===== config.mk =====
export PLATFORM = asap7
export DESIGN_NAME = mipi_lp_lane_state_detector
export DESIGN_NICKNAME = d
export VERILOG_FILES = /design/src/rtl/mipi_lp_pkg.sv /design/src/rtl/mipi_lp_lane_fsm.sv /design/src/rtl/mipi_lp_lane_state_detector.sv
export SDC_FILE = /design/constraint.sdc
export NUM_CORES = 1
export LEC_CHECK = 0
export BUFFER_PORTS_ARGS = -buffer_cell BUFx2_ASAP7_75t_R
export CELL_PAD_IN_SITES_DETAIL_PLACEMENT = 1
export CELL_PAD_IN_SITES_GLOBAL_PLACEMENT = 2
export CORE_MARGIN = 1
export CORE_UTILIZATION = 38
export CORNER = TC
export CTS_CLUSTER_SIZE = 8
export DETAILED_ROUTE_END_ITERATION = 12
export GPL_TIMING_DRIVEN = 1
export PLACE_DENSITY_LB_ADDON = 0.1
export SLEW_MARGIN = 20
export SYNTH_ARGS = -nofsm -noshare
export SYNTH_HDL_FRONTEND = slang
export SYNTH_SLANG_ARGS = --single-unit

===== constraint.sdc =====
# times in ps, capacitances in fF
create_clock -name sys_clk -period 280 [get_ports sys_clk]
set_input_delay 84 -clock sys_clk [delete_from_list [all_inputs] [get_ports sys_clk]]
set_output_delay 84 -clock sys_clk [all_outputs]
set_load 3 [all_outputs]

===== src/rtl/mipi_lp_pkg.sv =====
`default_nettype none
// ============================================================================
// Module      : mipi_lp_pkg
// Description : Shared LP line codes and per-lane state encoding for the
//               MIPI D-PHY LP lane-state detector.
// Revision    : 1.0 - initial release
// ============================================================================
package mipi_lp_pkg;

   // LP pair codes, {Dp,Dn}
   localparam logic [1:0] LP00 = 2'b00;
   localparam logic [1:0] LP01 = 2'b01;
   localparam logic [1:0] LP10 = 2'b10;
   localparam logic [1:0] LP11 = 2'b11;

   typedef enum logic [3:0] {
      ST_STOP     = 4'd0,
      ST_HS_RQST  = 4'd1,
      ST_HS_PRPR  = 4'd2,
      ST_HS_BURST = 4'd3,
      ST_ESC_RQST = 4'd4,
      ST_ESC_GO   = 4'd5,
      ST_ESC_CONF = 4'd6,
      ST_ESC_MODE = 4'd7,
      ST_ERR      = 4'd8
   } lane_state_e;

endpackage
`default_nettype wire


===== src/rtl/mipi_lp_lane_fsm.sv =====
`default_nettype none
// ============================================================================
// Module      : mipi_lp_lane_fsm
// Description : One lane: LP synchroniser, stability filter, dwell counter
//               and HS/escape entry state machine.
// Revision    : 1.0 - initial release
// ============================================================================
module mipi_lp_lane_fsm
   import mipi_lp_pkg::*;
#(
   parameter int SETTLE_CYCLES  = 4,
   parameter int GLITCH_CYCLES  = 2,
   parameter int TIMEOUT_CYCLES = 1024
) (
   input  logic       sys_clk,
   input  logic       sys_rst,
   input  logic [1:0] lp_i,
   output logic       hs_burst_o,
   output logic       hs_start_o,
   output logic       hs_end_o,
   output logic       esc_entry_o,
   output logic       err_o,
   output logic [3:0] state_o
);

   localparam int c_cnt_w = $clog2(TIMEOUT_CYCLES + 1);
   localparam int c_gl_w  = $clog2(GLITCH_CYCLES + 1);
   localparam logic [c_cnt_w-1:0] c_settle_last = c_cnt_w'(SETTLE_CYCLES - 1);
   localparam logic [c_cnt_w-1:0] c_timeout     = c_cnt_w'(TIMEOUT_CYCLES);
   localparam logic [c_gl_w-1:0]  c_glitch      = c_gl_w'(GLITCH_CYCLES);

   logic [1:0]         r_sync1, r_sync2, r_sync_d, r_lp_f;
   logic [c_gl_w-1:0]  r_run, w_run;
   logic [c_cnt_w-1:0] r_cnt;
   lane_state_e        r_state, w_next;
   logic               w_timeout;
   logic               w_hs_start, w_hs_end, w_esc_entry, w_err;
   logic               r_hs_burst, r_hs_start, r_hs_end, r_esc_entry, r_err;

   // w_run = consecutive cycles the synchronised value has held, saturating
   always_comb begin
      w_run = r_run;
      if (r_sync2 != r_sync_d) begin
         w_run = c_gl_w'(1);
      end else if (r_run < c_glitch) begin
         w_run = r_run + 1'b1;
      end
   end

   always_ff @(posedge sys_clk or posedge sys_rst) begin
      if (sys_rst) begin
         r_sync1  <= LP11;
         r_sync2  <= LP11;
         r_sync_d <= LP11;
         r_lp_f   <= LP11;
         r_run    <= '0;
      end else begin
         r_sync1  <= lp_i;
         r_sync2  <= r_sync1;
         r_sync_d <= r_sync2;
         r_run    <= w_run;
         if (w_run >= c_glitch) begin
            r_lp_f <= r_sync2;
         end
      end
   end

   // State, dwell counter and registered event pulses
   always_ff @(posedge sys_clk or posedge sys_rst) begin
      if (sys_rst) begin
         r_state     <= ST_STOP;
         r_cnt       <= '0;
         r_hs_burst  <= 1'b0;
         r_hs_start  <= 1'b0;
         r_hs_end    <= 1'b0;
         r_esc_entry <= 1'b0;
         r_err       <= 1'b0;
      end else begin
         r_state <= w_next;
         if (w_next != r_state) begin
            r_cnt <= '0;
         end else if (r_cnt < c_timeout) begin
            r_cnt <= r_cnt + 1'b1;
         end
         r_hs_burst  <= (w_next == ST_HS_BURST);
         r_hs_start  <= w_hs_start;
         r_hs_end    <= w_hs_end;
         r_esc_entry <= w_esc_entry;
         r_err       <= w_err;
      end
   end

   assign w_timeout = (r_cnt >= c_timeout);

   // Decoded lp_f transitions are listed before the timeout so they win
   always_comb begin
      w_next = r_state;
      unique case (r_state)
         ST_STOP: begin
            if (r_lp_f == LP01)      w_next = ST_HS_RQST;
            else if (r_lp_f == LP10) w_next = ST_ESC_RQST;
            else if (r_lp_f == LP00) w_next = ST_ERR;
         end
         ST_HS_RQST: begin
            if (r_lp_f == LP00)      w_next = ST_HS_PRPR;
            else if (r_lp_f == LP11) w_next = ST_STOP;
            else if (r_lp_f == LP10) w_next = ST_ERR;
            else if (w_timeout)      w_next = ST_ERR;
         end
         ST_HS_PRPR: begin
            if (r_lp_f == LP11)              w_next = ST_STOP;
            else if (r_cnt == c_settle_last) w_next = ST_HS_BURST;
         end
         ST_HS_BURST: begin
            if (r_lp_f == LP11) w_next = ST_STOP;
         end
         ST_ESC_RQST: begin
            if (r_lp_f == LP00)      w_next = ST_ESC_GO;
            else if (r_lp_f == LP11) w_next = ST_STOP;
            else if (r_lp_f == LP01) w_next = ST_ERR;
            else if (w_timeout)      w_next = ST_ERR;
         end
         ST_ESC_GO: begin
            if (r_lp_f == LP01)      w_next = ST_ESC_CONF;
            else if (r_lp_f == LP11) w_next = ST_STOP;
            else if (r_lp_f == LP10) w_next = ST_ERR;
            else if (w_timeout)      w_next = ST_ERR;
         end
         ST_ESC_CONF: begin
            if (r_lp_f == LP00)      w_next = ST_ESC_MODE;
            else if (r_lp_f == LP11) w_next = ST_STOP;
            else if (r_lp_f == LP10) w_next = ST_ERR;
            else if (w_timeout)      w_next = ST_ERR;
         end
         ST_ESC_MODE, ST_ERR: begin
            if (r_lp_f == LP11) w_next = ST_STOP;
         end
         default: w_next = ST_STOP;
      endcase
   end

   always_comb begin
      w_hs_start  = (w_next == ST_HS_BURST) && (r_state != ST_HS_BURST);
      w_hs_end    = (r_state == ST_HS_BURST) && (w_next == ST_STOP);
      w_esc_entry = (w_next == ST_ESC_MODE) && (r_state != ST_ESC_MODE);
      w_err       = (w_next == ST_ERR) && (r_state != ST_ERR);
   end

   assign hs_burst_o  = r_hs_burst;
   assign hs_start_o  = r_hs_start;
   assign hs_end_o    = r_hs_end;
   assign esc_entry_o = r_esc_entry;
   assign err_o       = r_err;
   assign state_o     = r_state;

endmodule
`default_nettype wire


===== src/rtl/mipi_lp_lane_state_detector.sv =====
`default_nettype none
// ============================================================================
// Module      : mipi_lp_lane_state_detector
// Description : Multi-lane MIPI D-PHY LP line-state detector; one independent
//               lane FSM per data lane plus an all-lanes-in-HS flag.
// Revision    : 1.0 - initial release
// ============================================================================
module mipi_lp_lane_state_detector
   import mipi_lp_pkg::*;
#(
   parameter int LANES          = 1,
   parameter int SETTLE_CYCLES  = 4,
   parameter int GLITCH_CYCLES  = 2,
   parameter int TIMEOUT_CYCLES = 1024
) (
   input  logic                 sys_clk,
   input  logic                 sys_rst,
   input  logic [2*LANES-1:0]   lp_i,
   output logic [LANES-1:0]     hs_burst_o,
   output logic [LANES-1:0]     hs_start_o,
   output logic [LANES-1:0]     hs_end_o,
   output logic [LANES-1:0]     esc_entry_o,
   output logic [LANES-1:0]     err_o,
   output logic [4*LANES-1:0]   state_o,
   output logic                 all_hs_o
);

   for (genvar n = 0; n < LANES; n++) begin : g_lane
      mipi_lp_lane_fsm #(
         .SETTLE_CYCLES  (SETTLE_CYCLES),
         .GLITCH_CYCLES  (GLITCH_CYCLES),
         .TIMEOUT_CYCLES (TIMEOUT_CYCLES)
      ) u_lane (
         .sys_clk     (sys_clk),
         .sys_rst     (sys_rst),
         .lp_i        (lp_i[2*n+1:2*n]),
         .hs_burst_o  (hs_burst_o[n]),
         .hs_start_o  (hs_start_o[n]),
         .hs_end_o    (hs_end_o[n]),
         .esc_entry_o (esc_entry_o[n]),
         .err_o       (err_o[n]),
         .state_o     (state_o[4*n+3:4*n])
      );
   end

   assign all_hs_o = &hs_burst_o;

endmodule
`default_nettype wire


# After elaboration in Yosys (flattened, before gate mapping)

Index checks and enable logic that the tools add are counted.

Magnitude comparators: 4
Reduce and logical (&&, ||, !) cells: 9
Muxes and demuxes: 20
Eq/ne operators: 20
Add/sub/neg operators: 2

Operator list:

| cell                    | count |
|---|---|
| $mux W4                 | 15 |
| $pmux W4 S7             | 1 |
| $mux W11                | 2 |
| $eq A4 B3 Y1 const B    | 5 |
| $eq A4 B2 Y1 const B    | 3 |
| $add A11 B1 Y11 const B | 1 |
| $eq A11 B2 Y1 const B   | 1 |
| $ge A11 B11 Y1 const B  | 1 |
| $lt A11 B11 Y1 const B  | 1 |
| $eq A4 B4 Y1 const B    | 2 |
| $logic_not A4 Y1        | 2 |
| $eq A2 B2 Y1 const B    | 2 |
| $eq A4 B1 Y1 const B    | 1 |
| $logic_and A1 B1 Y1     | 4 |
| $mux W2                 | 2 |
| $ne A4 B2 Y1 const B    | 1 |
| $ne A4 B3 Y1 const B    | 1 |
| $ne A4 B4 Y1            | 1 |
| $ne A4 B4 Y1 const B    | 1 |
| $reduce_or A3 Y1        | 1 |
| $add A2 B1 Y2 const B   | 1 |
| $eq A2 B1 Y1 const B    | 1 |
| $ge A2 B2 Y1 const B    | 1 |
| $logic_not A2 Y1        | 1 |
| other kinds (3)         | 3 |

Output and inout bits: 10
Bits in registers: 30
Logic and storage cells: 67
Input port bits: 4

# Longest topological paths before layout

Gate-level depths: netlist of run 1.

Word-level depth: 8
Mapped depth: 9
Mapped depth without buffers: 6

# Modules after synthesis

Synthesis of run 1 repeated with hierarchy kept, for this count alone.

Cells, all modules: 169
Area total of the unflattened synthesis: 25.078 µm²

By module, submodules not included:

| module                      | cells each | instances | seq. area each (µm²) | area each (µm²) |
|---|---|---|---|---|
| mipi_lp_lane_fsm            | 168        | 1         | 11.372               | 25.005 |
| mipi_lp_lane_state_detector | 1          | 1         | 0.000                | 0.073 |

# Worst setup path after synthesis of run 1

OpenSTA, ideal clock, no wires.

Kind: reg-to-reg
Start point: register g_lane[0].u_lane.r_state[2]
End point: register g_lane[0].u_lane.r_cnt[3]
Slack: -36.8 ps
Data arrival time: 295.1 ps
Library setup time: 21.8 ps
Period minus slack after synthesis: 316.8 ps
Buffers on the path: 2
Data required time: 258.2 ps
Cell stages (with the launch flop): 9
Cell sequence: DFFASRHQNx1 -> BUFx4f -> AND5x1 -> AND2x2 -> OR3x2 -> OAI21x1 -> AND4x1 -> BUFx2 -> AND4x2

Cells in the longest elaborated chain, start to end: 7
Elaborated cells on any way between the ends: 29
Classes of those cells: eq/ne: 9; mux: 17; reduce/logical: 3

Ends and longest elaborated chain:

| item                                           | RTL line                                         | RTL |
|---|---|---|
| start: declaration                             | mipi_lp_lane_fsm.sv:35                           | `lane_state_e r_state, w_next;` |
| start signal: assignment                       | mipi_lp_lane_fsm.sv:79                           | `r_state <= w_next;` |
| $mux W4                                        | n/a                                              |  |
| $mux W4 (on tied branches)                     | mipi_lp_lane_fsm.sv:132, mipi_lp_lane_fsm.sv:120 |  |
| $mux W4 (on tied branches)                     | mipi_lp_lane_fsm.sv:131, mipi_lp_lane_fsm.sv:119 |  |
| $mux W4 (on tied branches)                     | n/a                                              |  |
| $pmux W4 S7                                    | mipi_lp_lane_fsm.sv:98                           | `unique case (r_state)` |
| $ne A4 B4 Y1 (*)                               | mipi_lp_lane_fsm.sv:80                           | `if (w_next != r_state) begin` |
| $mux W11 or $reduce_bool A2 Y1 (tied branches) | n/a                                              |  |
| end signal: assignment                         | mipi_lp_lane_fsm.sv:83                           | `r_cnt <= r_cnt + 1'b1;` |
| end: declaration                               | mipi_lp_lane_fsm.sv:34                           | `logic [c_cnt_w-1:0] r_cnt;` |

Every way passes the cells marked *; elsewhere a longest branch is shown, timed or not.
A chain may end at the register's enable or synchronous reset.

# Worst setup path after layout of run 1

Start point: register g_lane[0].u_lane.r_state[0]
End point: register g_lane[0].u_lane.r_cnt[8]

The elaborated chain is that of the path after synthesis.

==> summary.md, run 1 <==
- area occupied by multi-input gates: 11.1 µm²
- grt ovf: 0
- clock tree sinks: 30
- Max Root-Sink Buffers: 2
- total of flip-flops plus latches after synthesis: 30
- gate family responsible for the most delay along the worst path: simple AND/OR/NAND/NOR gates
- root buf cell: BUFx2
- setup-violating endpoint count in the final report: 11
- Final HPWL DP: 399 µm
- total negative setup slack: -276 ps
- critical setup path kind: flop to flop
- area taken by flip-flops and latches: 11.4 µm²
- Worst EP required: 312 ps
- power spent charging and discharging nets: 0.211 mW
- DR DRC count: 0
- residual antenna-violating net count after detailed routing: 0
- area added between synthesis and finish: 35.2%
- overall die area: 101 µm²
- commonest cells after routing, fill and taps aside: BUFx3 (47), DFFASRHQNx1 (30), TIEHIx1 (30)
- final standard cell area without fillers: 33.4 µm²
- fin util: 53.4%
- count of cell types in the netlist: 35
- Max rail drop VDD: 2.89 mV
- Crit path arrival time: 341 ps
- drt pass-1 iters: 2
- average footprint of a synthesized cell: 0.153 µm²
- insertion delay to the later sink of the worst-skew pair: 51 ps
- count of buffering cells on the critical path with inverters included: 2
- Syn. warnings: 1
- fraction of final layout cells with drive strength greater than 1: 45.8%
- placement-stage cell area: 31.7 µm²
- relative contribution of the clock network to total power: 16.8%
- IO Pins: 14
- max-capacitance violation count: 0
- Lkg Pwr: 29.5 nW
- type of element capturing the critical path: flop
- Worst path most repeated cell: AND4x2
- Flop pwr share: 22.9%
- fraction of power spent switching nets: 38.9%
- critical path, cell by cell: INVx2 -> AND4x2 -> OA211x2 -> OR5x1 -> AND4x1 -> BUFx6f -> AND4x2
- CORE AREA: 62.6 µm²
- TritonCTS clock tree: done
- quantity of I/O buffers inserted on ports: 13
- Post-Syn Area: 24.7 µm²
- endpoint of the most critical register-to-register path: g_lane[0].u_lane.r_cnt[8]
- cell count after synthesis: 162
- Final Wtd Congestion: 0.535
- outcome: finished, violations left
- Post-Route Skew: 5.06 ps
- worst-path fanout max: 7
- pwr/cell area: 16300 mW/mm²
- wire length of the first global-routing pass: 848 µm
- DR vias: 1841
- number of global-route vias before repair: 1823
- chip width: 10.1 µm
- initial cell density of the core: 39.5%
- average detailed-routed wire length per instance: 1.62 µm
- CTS H-Tree Depth: 2
- antenna diode instance count: 0
- Total Routing Usage GR: 6.61%
- final worst setup slack: -28.7 ps
- Internal: 0.333 mW
- maximum clock frequency: 3240 MHz
- initial detailed-routing violation count: 9
- class of the worst hold path: input pin to flop
- worst reg2reg startpoint: g_lane[0].u_lane.state_o[0]
- most common cell after layout, fill and taps aside: BUFx3
- total wire length after detailed routing: 503 µm
- maximum number of pins on one net before global-route repair: 15
- sequential share of the synthesized area: 46.0%
- Hold Startpoint: lp_i[0]
- worst reg-to-reg setup slack: -29 ps
- routed vias/inst: 5.92
- Tightest Pin Transition: 111 ps
- critical path launch point type: flop
- final clock period utilization by the worst path: 110%
- Placement Rows: 29
- critical path's largest stage delay: 77 ps
- Comb power frac: 60.3%
- worst min-delay path endpoint: g_lane[0].u_lane.r_sync1[0]
- CTS clock-pin slew for the worst setup and hold paths: 29 ps
- failing checks: setup timing
- minimum clock period: 309 ps
- slowest CP cell: DFFASRHQNx1
- pins over their slew limit: 0
- relative max-transition margin: 65.3%
- Layout fillers: 448
- RSZ-0062 raised after global routing: yes
- total power of the final layout: 0.544 mW
- WHS Path Cells: 1
- endpoints failing hold: 0
- Die Height: 10.1 µm
- depth of the worst register-to-register path: 7
- total CTS buffers: 5
- layout net count: 256
## layout make-up
type / instances / share of cell area (%)
flip-flops and latches: 30 / 34.0
multi-input cells: 101 / 33.1
repair buffers: 67 / 18.7
well taps: 58 / 5.06
tie cells: 30 / 3.92
inverters: 17 / 2.75
clock buffers: 8 / 2.44
## cell families (layout without fill, tap and decap cells)
group           Yosys count  count (layout)  synth area share, %
flops                    30              30                 46.0
xor+xnor                  8               8                 5.19
simple gates             73              73                 29.5
compound gates           20              20                 10.1
other cells               1              30                0.177
buf+inv                  30              92                 9.02
## flip-flops by register name (all words and copies together), names as in the netlist
register and count:
g_lane.u_lane.r_cnt 11, g_lane.u_lane.state_o 4, g_lane.u_lane.r_lp_f 2, g_lane.u_lane.r_run 2, g_lane.u_lane.r_sync1 2, g_lane.u_lane.r_sync2 2, g_lane.u_lane.r_sync_d 2, g_lane.u_lane.err_o 1
g_lane.u_lane.esc_entry_o 1, g_lane.u_lane.hs_burst_o 1, g_lane.u_lane.hs_end_o 1, g_lane.u_lane.hs_start_o 1
## cell usage after synthesis, drive strengths merged
cell type	instances	area [µm²]
NOR2	3	0.262
OR3	5	0.452
OA21	4	0.408
AO211	1	0.233
AND3	12	1.17
AO21	3	0.262
OR4	8	0.831
AND4	17	1.85
AND5	3	0.350
OA211	3	0.350
NAND3	2	0.321
AOI22	1	0.146
BUF	13	1.39
AND2	3	0.262
DFFASRHQN	30	11.4
XNOR2	2	0.321
OR5	2	0.233
TIEHI	1	0.0437
INV	17	0.846
OAI21	5	0.583
OR2	6	0.525
NAND2	12	1.05
AO221	1	0.160
AOI211	2	0.350
XOR2	6	0.962
## how the worst max path moves through the flow
stage                                     start                        end  slack, ps  cells after the start
floorplan           g_lane[0].u_lane.state_o[1]  g_lane[0].u_lane.r_cnt[3]        -28                      9
global placement      g_lane[0].u_lane.r_cnt[3]  g_lane[0].u_lane.r_cnt[5]        -21                      7
detailed placement    g_lane[0].u_lane.r_cnt[3]  g_lane[0].u_lane.r_cnt[7]        -26                      7
CTS                 g_lane[0].u_lane.state_o[0]  g_lane[0].u_lane.r_cnt[8]        -28                      7
global route         g_lane[0].u_lane.r_lp_f[0]  g_lane[0].u_lane.r_cnt[4]        -35                      7
finish              g_lane[0].u_lane.state_o[0]  g_lane[0].u_lane.r_cnt[8]        -29                      7
## power by group through the flow
| stage | clock network [mW] | logic [mW] | registers, mW |
|---|---|---|---|
| floorplan | 0 | 0.226 | 0.129 |
| global placement | 0 | 0.300 | 0.127 |
| detailed placement | 0 | 0.302 | 0.127 |
| CTS | 0.0927 | 0.321 | 0.125 |
| global route | 0.0957 | 0.342 | 0.126 |
| finish | 0.0917 | 0.328 | 0.124 |
## timing repair
action / in CTS / in global routing
cloned: 1 / 0
pin swaps: 3 / 7
endpoints found under the setup margin: 15 / 15
setup buffers: 4 / 2
resized for setup: 6 / 11
hold buffers: 0 / 0
## per-stage QoR
stage / std cells / worst slack (ps) / hold slack [ps]
3_5_place_dp: 297 / -26.4 / 48.8
4_1_cts: 310 / -27.8 / 29.6
3_3_place_gp: 297 / -21.2 / 48.1
5_1_grt: 311 / -35.4 / 26.8
6_report: 311 / -28.7 / 30.8
2_1_floorplan: 191 / -28.2 / 46.6
## per-layer routing
metal,global-route usage [%],wire length (µm)
M2,14.5,202
M3,14.0,264
M4,1.91,28
M5,1.65,8
M6,0,0
M7,0,0
Power figures use the tool's default switching activity.
==> run 2: changes to the inputs <==
--- a/config.mk
+++ b/config.mk
@@ -5,11 +5,12 @@
 export SDC_FILE = /design/constraint.sdc
 export NUM_CORES = 1
 export LEC_CHECK = 0
+export ABC_AREA = 1
 export BUFFER_PORTS_ARGS = -buffer_cell BUFx2_ASAP7_75t_R
 export CELL_PAD_IN_SITES_DETAIL_PLACEMENT = 1
 export CELL_PAD_IN_SITES_GLOBAL_PLACEMENT = 2
 export CORE_MARGIN = 1
-export CORE_UTILIZATION = 38
+export CORE_UTILIZATION = 39
 export CORNER = TC
 export CTS_CLUSTER_SIZE = 8
 export DETAILED_ROUTE_END_ITERATION = 12
==> summary.md, run 2 <==
- outcome: finished, violations left
- failing checks: setup timing
- drt pass-1 iters: 2
- total power of the final layout: 0.825 mW
- most common cell after layout, fill and taps aside: BUFx3
- RSZ-0062 raised after global routing: yes
- average footprint of a synthesized cell: 0.152 µm²
- complex-gate fraction of the synthesized area: 9.89%
- total of flip-flops plus latches after synthesis: 30
- max-capacitance violation count: 0
- class of the worst hold path: input pin to flop
- post-synthesis share of cell area spent on full adders, half adders and majority gates: 0%
- top routing layer in use: M5
- Placement Rows: 33
- count of cell types in the netlist: 31
- area added between synthesis and finish: 25.9%
- DR vias: 1992
- Worst path most repeated cell: NAND2x1
- cell count after synthesis: 215
- grt ovf: 0
- DR DRC count: 0
- critical path's largest stage delay: 63 ps
- CTS H-Tree Depth: 2
- residual antenna-violating net count after detailed routing: 0
- simple-gate portion of the synthesized area: 38.8%
- placement-stage cell area: 39.3 µm²
- wire length of the first global-routing pass: 971 µm
- fraction of final layout cells with drive strength greater than 1: 39.8%
- Final HPWL DP: 497 µm
- clock tree sinks: 30
- total CTS buffers: 5
- Max Root-Sink Buffers: 2
- Syn. warnings: 1
- critical path launch point type: flop
- pins over their slew limit: 0
- gate family responsible for the most delay along the worst path: simple AND/OR/NAND/NOR gates
- number of global-route vias before repair: 2044
- relative max-transition margin: 62.6%
- sequential share of the synthesized area: 34.8%
- Crit path arrival time: 334 ps
- initial cell density of the core: 40.2%
- root buf cell: BUFx2
- cell type with the highest aggregate area in the netlist: DFFASRHQNx1
- final standard cell area without fillers: 41.2 µm²
- maximum number of pins on one net before global-route repair: 14
- commonest cells in the synthesized netlist: DFFASRHQNx1 (30), INVx1 (30), NOR2x1 (23)
- slowest CP cell: DFFASRHQNx1
- Lkg Pwr: 34.4 nW
- dominant combinational cell family by area after synthesis: simple AND/OR/NAND/NOR gates
- insertion delay to the later sink of the worst-skew pair: 51 ps
- final clock period utilization by the worst path: 107%
- minimum clock period: 301 ps
- top register by number of flip-flops: g_lane.u_lane.r_cnt
- area share of xor/xnor cells in the synthesized design: 4.41%
- Total Routing Usage GR: 6.27%
- Worst EP required: 314 ps
- commonest cells after routing, fill and taps aside: BUFx3 (37), DFFASRHQNx1 (30), TIEHIx1 (30)
- critical path, cell by cell: BUFx6f -> INVx6 -> NAND2x2 -> NOR2x1 -> NAND2x1 -> NAND2x1 -> OAI21x1 -> NAND2x1 -> NOR2x1 -> NAND2x2 -> BUFx12f -> NOR3x1
- initial detailed-routing violation count: 33
- quantity of I/O buffers inserted on ports: 13
- setup-violating endpoint count in the final report: 14
- chip width: 11.2 µm
- count of buffering cells on the critical path with inverters included: 3
- layout net count: 307
- IO Pins: 14
- maximum clock frequency: 3320 MHz
- routed vias/inst: 5.38
- Final Wtd Congestion: 0.519
- endpoints failing hold: 0
- final worst setup slack: -20.9 ps
- proportion of register bits with asynchronous set or reset after synthesis: 100%
- max reg flops: 11
- average detailed-routed wire length per instance: 1.57 µm
- antenna diode instance count: 0
- WL M2: 270 µm
- pwr/cell area: 20000 mW/mm²
- overall die area: 125 µm²
- total wire length after detailed routing: 580 µm
- routed length on M4: 24 µm
- pre-CTS WS: -30.3 ps
- CTS clock-pin slew for the worst setup and hold paths: 29 ps
- type of element capturing the critical path: flop
- Max rail drop VDD: 8.53 mV
- Tightest Pin Transition: 120 ps
- fin util: 50.7%
- critical setup path kind: flop to flop
- Post-Route Skew: 4.73 ps
- prevailing post-synth register cell: DFFASRHQNx1
- routed length on M3: 274 µm
- Area contributors post-synth: DFFASRHQNx1 (35%), NOR3x2 (8.9%), NOR2x1 (6.1%)
- CORE AREA: 81.3 µm²
- Post-Syn Area: 32.7 µm²
- Die Height: 11.2 µm
- Synth top area share: 34.8%
- worst-path fanout max: 9
- TritonCTS clock tree: done
run 2: power by group:
group | switching, mW | internal (mW)
sequential | 0.00882 | 0.113
combinational | 0.363 | 0.248
clock | 0.0429 | 0.0484
run 2: cell families after synthesis:
family,after synthesis
buffers and inverters,47
AND/OR/NAND/NOR,99
XOR/XNOR,9
flip-flops,30
AO/OA/AOI/OAI,29
other,1
run 2: layout make-up:
type | instances | area, µm²
fillers | 533 | 40.1
repair buffers | 63 | 6.27
clock buffers | 8 | 0.816
tie cells | 30 | 1.31
inverters | 36 | 1.95
well taps | 66 | 1.92
multi-input cells | 137 | 17.6
flip-flops and latches | 30 | 11.4
run 2: timing repair:
item                       4_1_cts  5_1_grt
resized for setup                6       11
setup endpoints to repair       14       14
setup buffers                    1        4
hold buffers                     0        0
pin swaps                        7       10
run 2: worst register-to-register path, stage by stage (launching register included):
cell and delay, ps:
DFFASRHQNx1 63, BUFx6f 27, INVx6 16, NAND2x2 17, NOR2x1 18, NAND2x1 26
NAND2x1 15, OAI21x1 17, NAND2x1 13, NOR2x1 16, NAND2x2 15, BUFx12f 25
NOR3x1 15
run 2: metrics by stage:
stage               setup TNS (ps)  hold WS (ps)  instances
finish                        -232          30.4        370
global placement              -260          47.2        357
floorplan                     -145          46.6        244
CTS                           -231          28.2        366
detailed placement            -320          49.2        357
global route                  -402          25.2        370
run 2: worst paths after layout:
kind | from | to | slack (ps) | cells past startpoint
worst max-delay path | g_lane[0].u_lane.state_o[0] | g_lane[0].u_lane.r_cnt[9] | -21 | 12
worst min-delay path | lp_i[1] | g_lane[0].u_lane.r_sync1[1] | 30 | 1
worst max register to register | g_lane[0].u_lane.state_o[0] | g_lane[0].u_lane.r_cnt[9] | -21 | 12
worst min register to register | g_lane[0].u_lane.r_sync1[1] | g_lane[0].u_lane.r_sync2[1] | 47 | 1
max in group asynchronous | sys_rst | g_lane[0].u_lane.r_cnt[2] | 142 | 3
min in group asynchronous | sys_rst | g_lane[0].u_lane.r_run[0] | 54 | 2
run 2: routing by layer:
metal | GRT usage, % | vias to the layer above
M1 | - | 806
M2 | 15.4 | 1114
M3 | 12.0 | 59
M4 | 1.53 | 13
M5 | 1.56 | 0
M6 | 0 | 0
M7 | 0 | -
==> run 3: changes to the inputs <==
--- a/config.mk
+++ b/config.mk
@@ -16,6 +16,7 @@
 export DETAILED_ROUTE_END_ITERATION = 12
 export GPL_TIMING_DRIVEN = 1
 export PLACE_DENSITY_LB_ADDON = 0.1
+export REMOVE_ABC_BUFFERS = 1
 export SLEW_MARGIN = 20
 export SYNTH_ARGS = -nofsm -noshare
 export SYNTH_HDL_FRONTEND = slang
==> summary.md, run 3 (synthesis results as in run 2) <==
- DR vias: 1991
- chip width: 11.2 µm
- final worst setup slack: -29.8 ps
- final clock period utilization by the worst path: 111%
- minimum clock period: 310 ps
- WHS: 29.1 ps
- layout net count: 310
- pre-CTS WS: -31.0 ps
- Comb power frac: 74.3%
- root buf cell: BUFx2
- Post-Route Skew: 5.41 ps
- fraction of power spent switching nets: 51.9%
- pwr/cell area: 19200 mW/mm²
- critical setup path kind: flop to flop
- most common cell after layout, fill and taps aside: BUFx3
- number of non-filler instances in the completed layout: 373
- drt pass-1 iters: 3
- worst-path fanout max: 6
- Die Height: 11.2 µm
- Lkg Pwr: 34.4 nW
- top register by number of flip-flops: g_lane.u_lane.r_cnt
- overall die area: 125 µm²
- pins over their slew limit: 0
- area added between synthesis and finish: 25.8%
- type of element capturing the critical path: flop
- initial detailed-routing violation count: 31
- DR DRC count: 0
- total CTS buffers: 5
- total wire length after detailed routing: 550 µm
- CTS H-Tree Depth: 2
- grt ovf: 0
- maximum clock frequency: 3230 MHz
- critical path, cell by cell: BUFx6f -> INVx8 -> NAND2x2 -> NOR2x1 -> OAI21x1 -> BUFx3 -> NAND3x2 -> OAI21x1 -> NOR2x1 -> NAND2x2 -> BUFx6f -> NOR3x2
- Total Routing Usage GR: 5.97%
- antenna diode instance count: 0
- failing checks: setup timing
- relative max-transition margin: 51.7%
- critical path launch point type: flop
- average detailed-routed wire length per instance: 1.47 µm
- count of hold buffers inserted by post-cts repair: 0
- max reg flops: 11
- RSZ-0062 raised after global routing: yes
- insertion delay to the later sink of the worst-skew pair: 51 ps
- Tightest Pin Transition: 155 ps
- Flop pwr share: 15.7%
- Placement Rows: 33
- IO Pins: 14
- Crit path arrival time: 354 ps
- number of global-route vias before repair: 2018
- clock tree sinks: 30
- residual antenna-violating net count after detailed routing: 0
- max-capacitance violation count: 0
- Max rail drop VDD: 5.53 mV
- Internal: 0.379 mW
- wire length of the first global-routing pass: 939 µm
- maximum number of pins on one net before global-route repair: 16
- routed length on M3: 299 µm
- Final HPWL DP: 470 µm
- quantity of I/O buffers inserted on ports: 13
- endpoints failing hold: 0
- WL M2: 227 µm
- setup-violating endpoint count in the final report: 11
- total negative setup slack: -299 ps
- critical path's largest stage delay: 68 ps
- Max Root-Sink Buffers: 2
- CORE AREA: 81.3 µm²
- routed length on M4: 17 µm
- placed cell count: 363
- Final Wtd Congestion: 0.529
- fraction of final layout cells with drive strength greater than 1: 39.1%
- outcome: finished, violations left
- slowest CP cell: DFFASRHQNx1
- TritonCTS clock tree: done
- commonest cells after routing, fill and taps aside: BUFx3 (40), INVx1 (30), DFFASRHQNx1 (30), TIEHIx1 (30), NOR2x1 (22)
- initial cell density of the core: 40.2%
- relative contribution of the clock network to total power: 10.0%
- power spent charging and discharging nets: 0.410 mW
- CTS clock-pin slew for the worst setup and hold paths: 33 ps
- Worst EP required: 324 ps
- routed vias/inst: 5.34
- class of the worst hold path: input pin to flop
## run 3: cell types whose count changed in the layout (fill, tap and decap cells not counted)
cell | before | now
AND2x2 | 4 | 5
AND2x4 | 1 | 0
BUFx10 | 1 | 0
BUFx2 | 16 | 17
BUFx3 | 37 | 40
BUFx4f | 5 | 0
BUFx6f | 10 | 13
INVx1 | 27 | 30
INVx2 | 5 | 2
INVx3 | 1 | 3
NOR2x1 | 21 | 22
NOR2x2 | 6 | 5
## run 3: worst max-delay path, delay by kind of cell (launching register included)
| family | cells | cell delay, ps |
|---|---|---|
| AO/OA/AOI/OAI | 2 | 40 |
| buffers and inverters | 4 | 95 |
| flip-flops | 1 | 68 |
| AND/OR/NAND/NOR | 6 | 94 |
## run 3: worst paths after layout
kind                       slack [ps]  depth (start not counted)                   startpoint                           to
max                               -30                         12  g_lane[0].u_lane.state_o[1]    g_lane[0].u_lane.r_cnt[6]
min                                29                          1                      lp_i[0]  g_lane[0].u_lane.r_sync1[0]
max reg2reg                       -30                         12  g_lane[0].u_lane.state_o[1]    g_lane[0].u_lane.r_cnt[6]
min reg2reg                        46                          1  g_lane[0].u_lane.r_sync1[1]  g_lane[0].u_lane.r_sync2[1]
max in group asynchronous         132                          3                      sys_rst    g_lane[0].u_lane.r_cnt[8]
min in group asynchronous          63                          2                      sys_rst    g_lane[0].u_lane.r_run[0]
## run 3: routing by layer
layer  share of wire, %  vias up  track usage, %
M1                    -      811               -
M5                  1.1        0            1.19
M3                   54       30            13.1
M4                  3.1       10            1.60
M7                    0        -               0
M2                   41     1140            12.9
M6                    0        0               0
## run 3: power groups by stage
stage / registers (mW) / clock network, mW / logic [mW]
2_1_floorplan: 0.163 / 0 / 0.349
3_3_place_gp: 0.126 / 0 / 0.568
3_5_place_dp: 0.127 / 0 / 0.567
4_1_cts: 0.124 / 0.0808 / 0.592
5_1_grt: 0.124 / 0.0841 / 0.613
6_report: 0.124 / 0.0787 / 0.586
## run 3: final cells by class
| class | instances | area, µm² |
|---|---|---|
| multi-input cells | 137 | 17.4 |
| fillers | 550 | 40.1 |
| clock inverters | 2 | 0.146 |
| repair buffers | 66 | 6.53 |
| inverters | 36 | 1.91 |
| tie cells | 30 | 1.31 |
| flip-flops and latches | 30 | 11.4 |
| well taps | 66 | 1.92 |
| clock buffers | 6 | 0.539 |
## run 3: timing repair
item / 4_1_cts / 5_1_grt
resized for setup: 7 / 2
setup buffers: 2 / 2
pin swaps: 6 / 3
endpoints found under the setup margin: 12 / 15
## run 3: per-stage QoR
step | area (µm²) | power (mW) | util, %
finish | 41.2 | 0.789 | 50.6
detailed placement | 40.0 | 0.694 | 49.2
global route | 41.2 | 0.821 | 50.6
global placement | 40.0 | 0.694 | 49.2
floorplan | 32.0 | 0.511 | -
CTS | 41.1 | 0.797 | 50.6
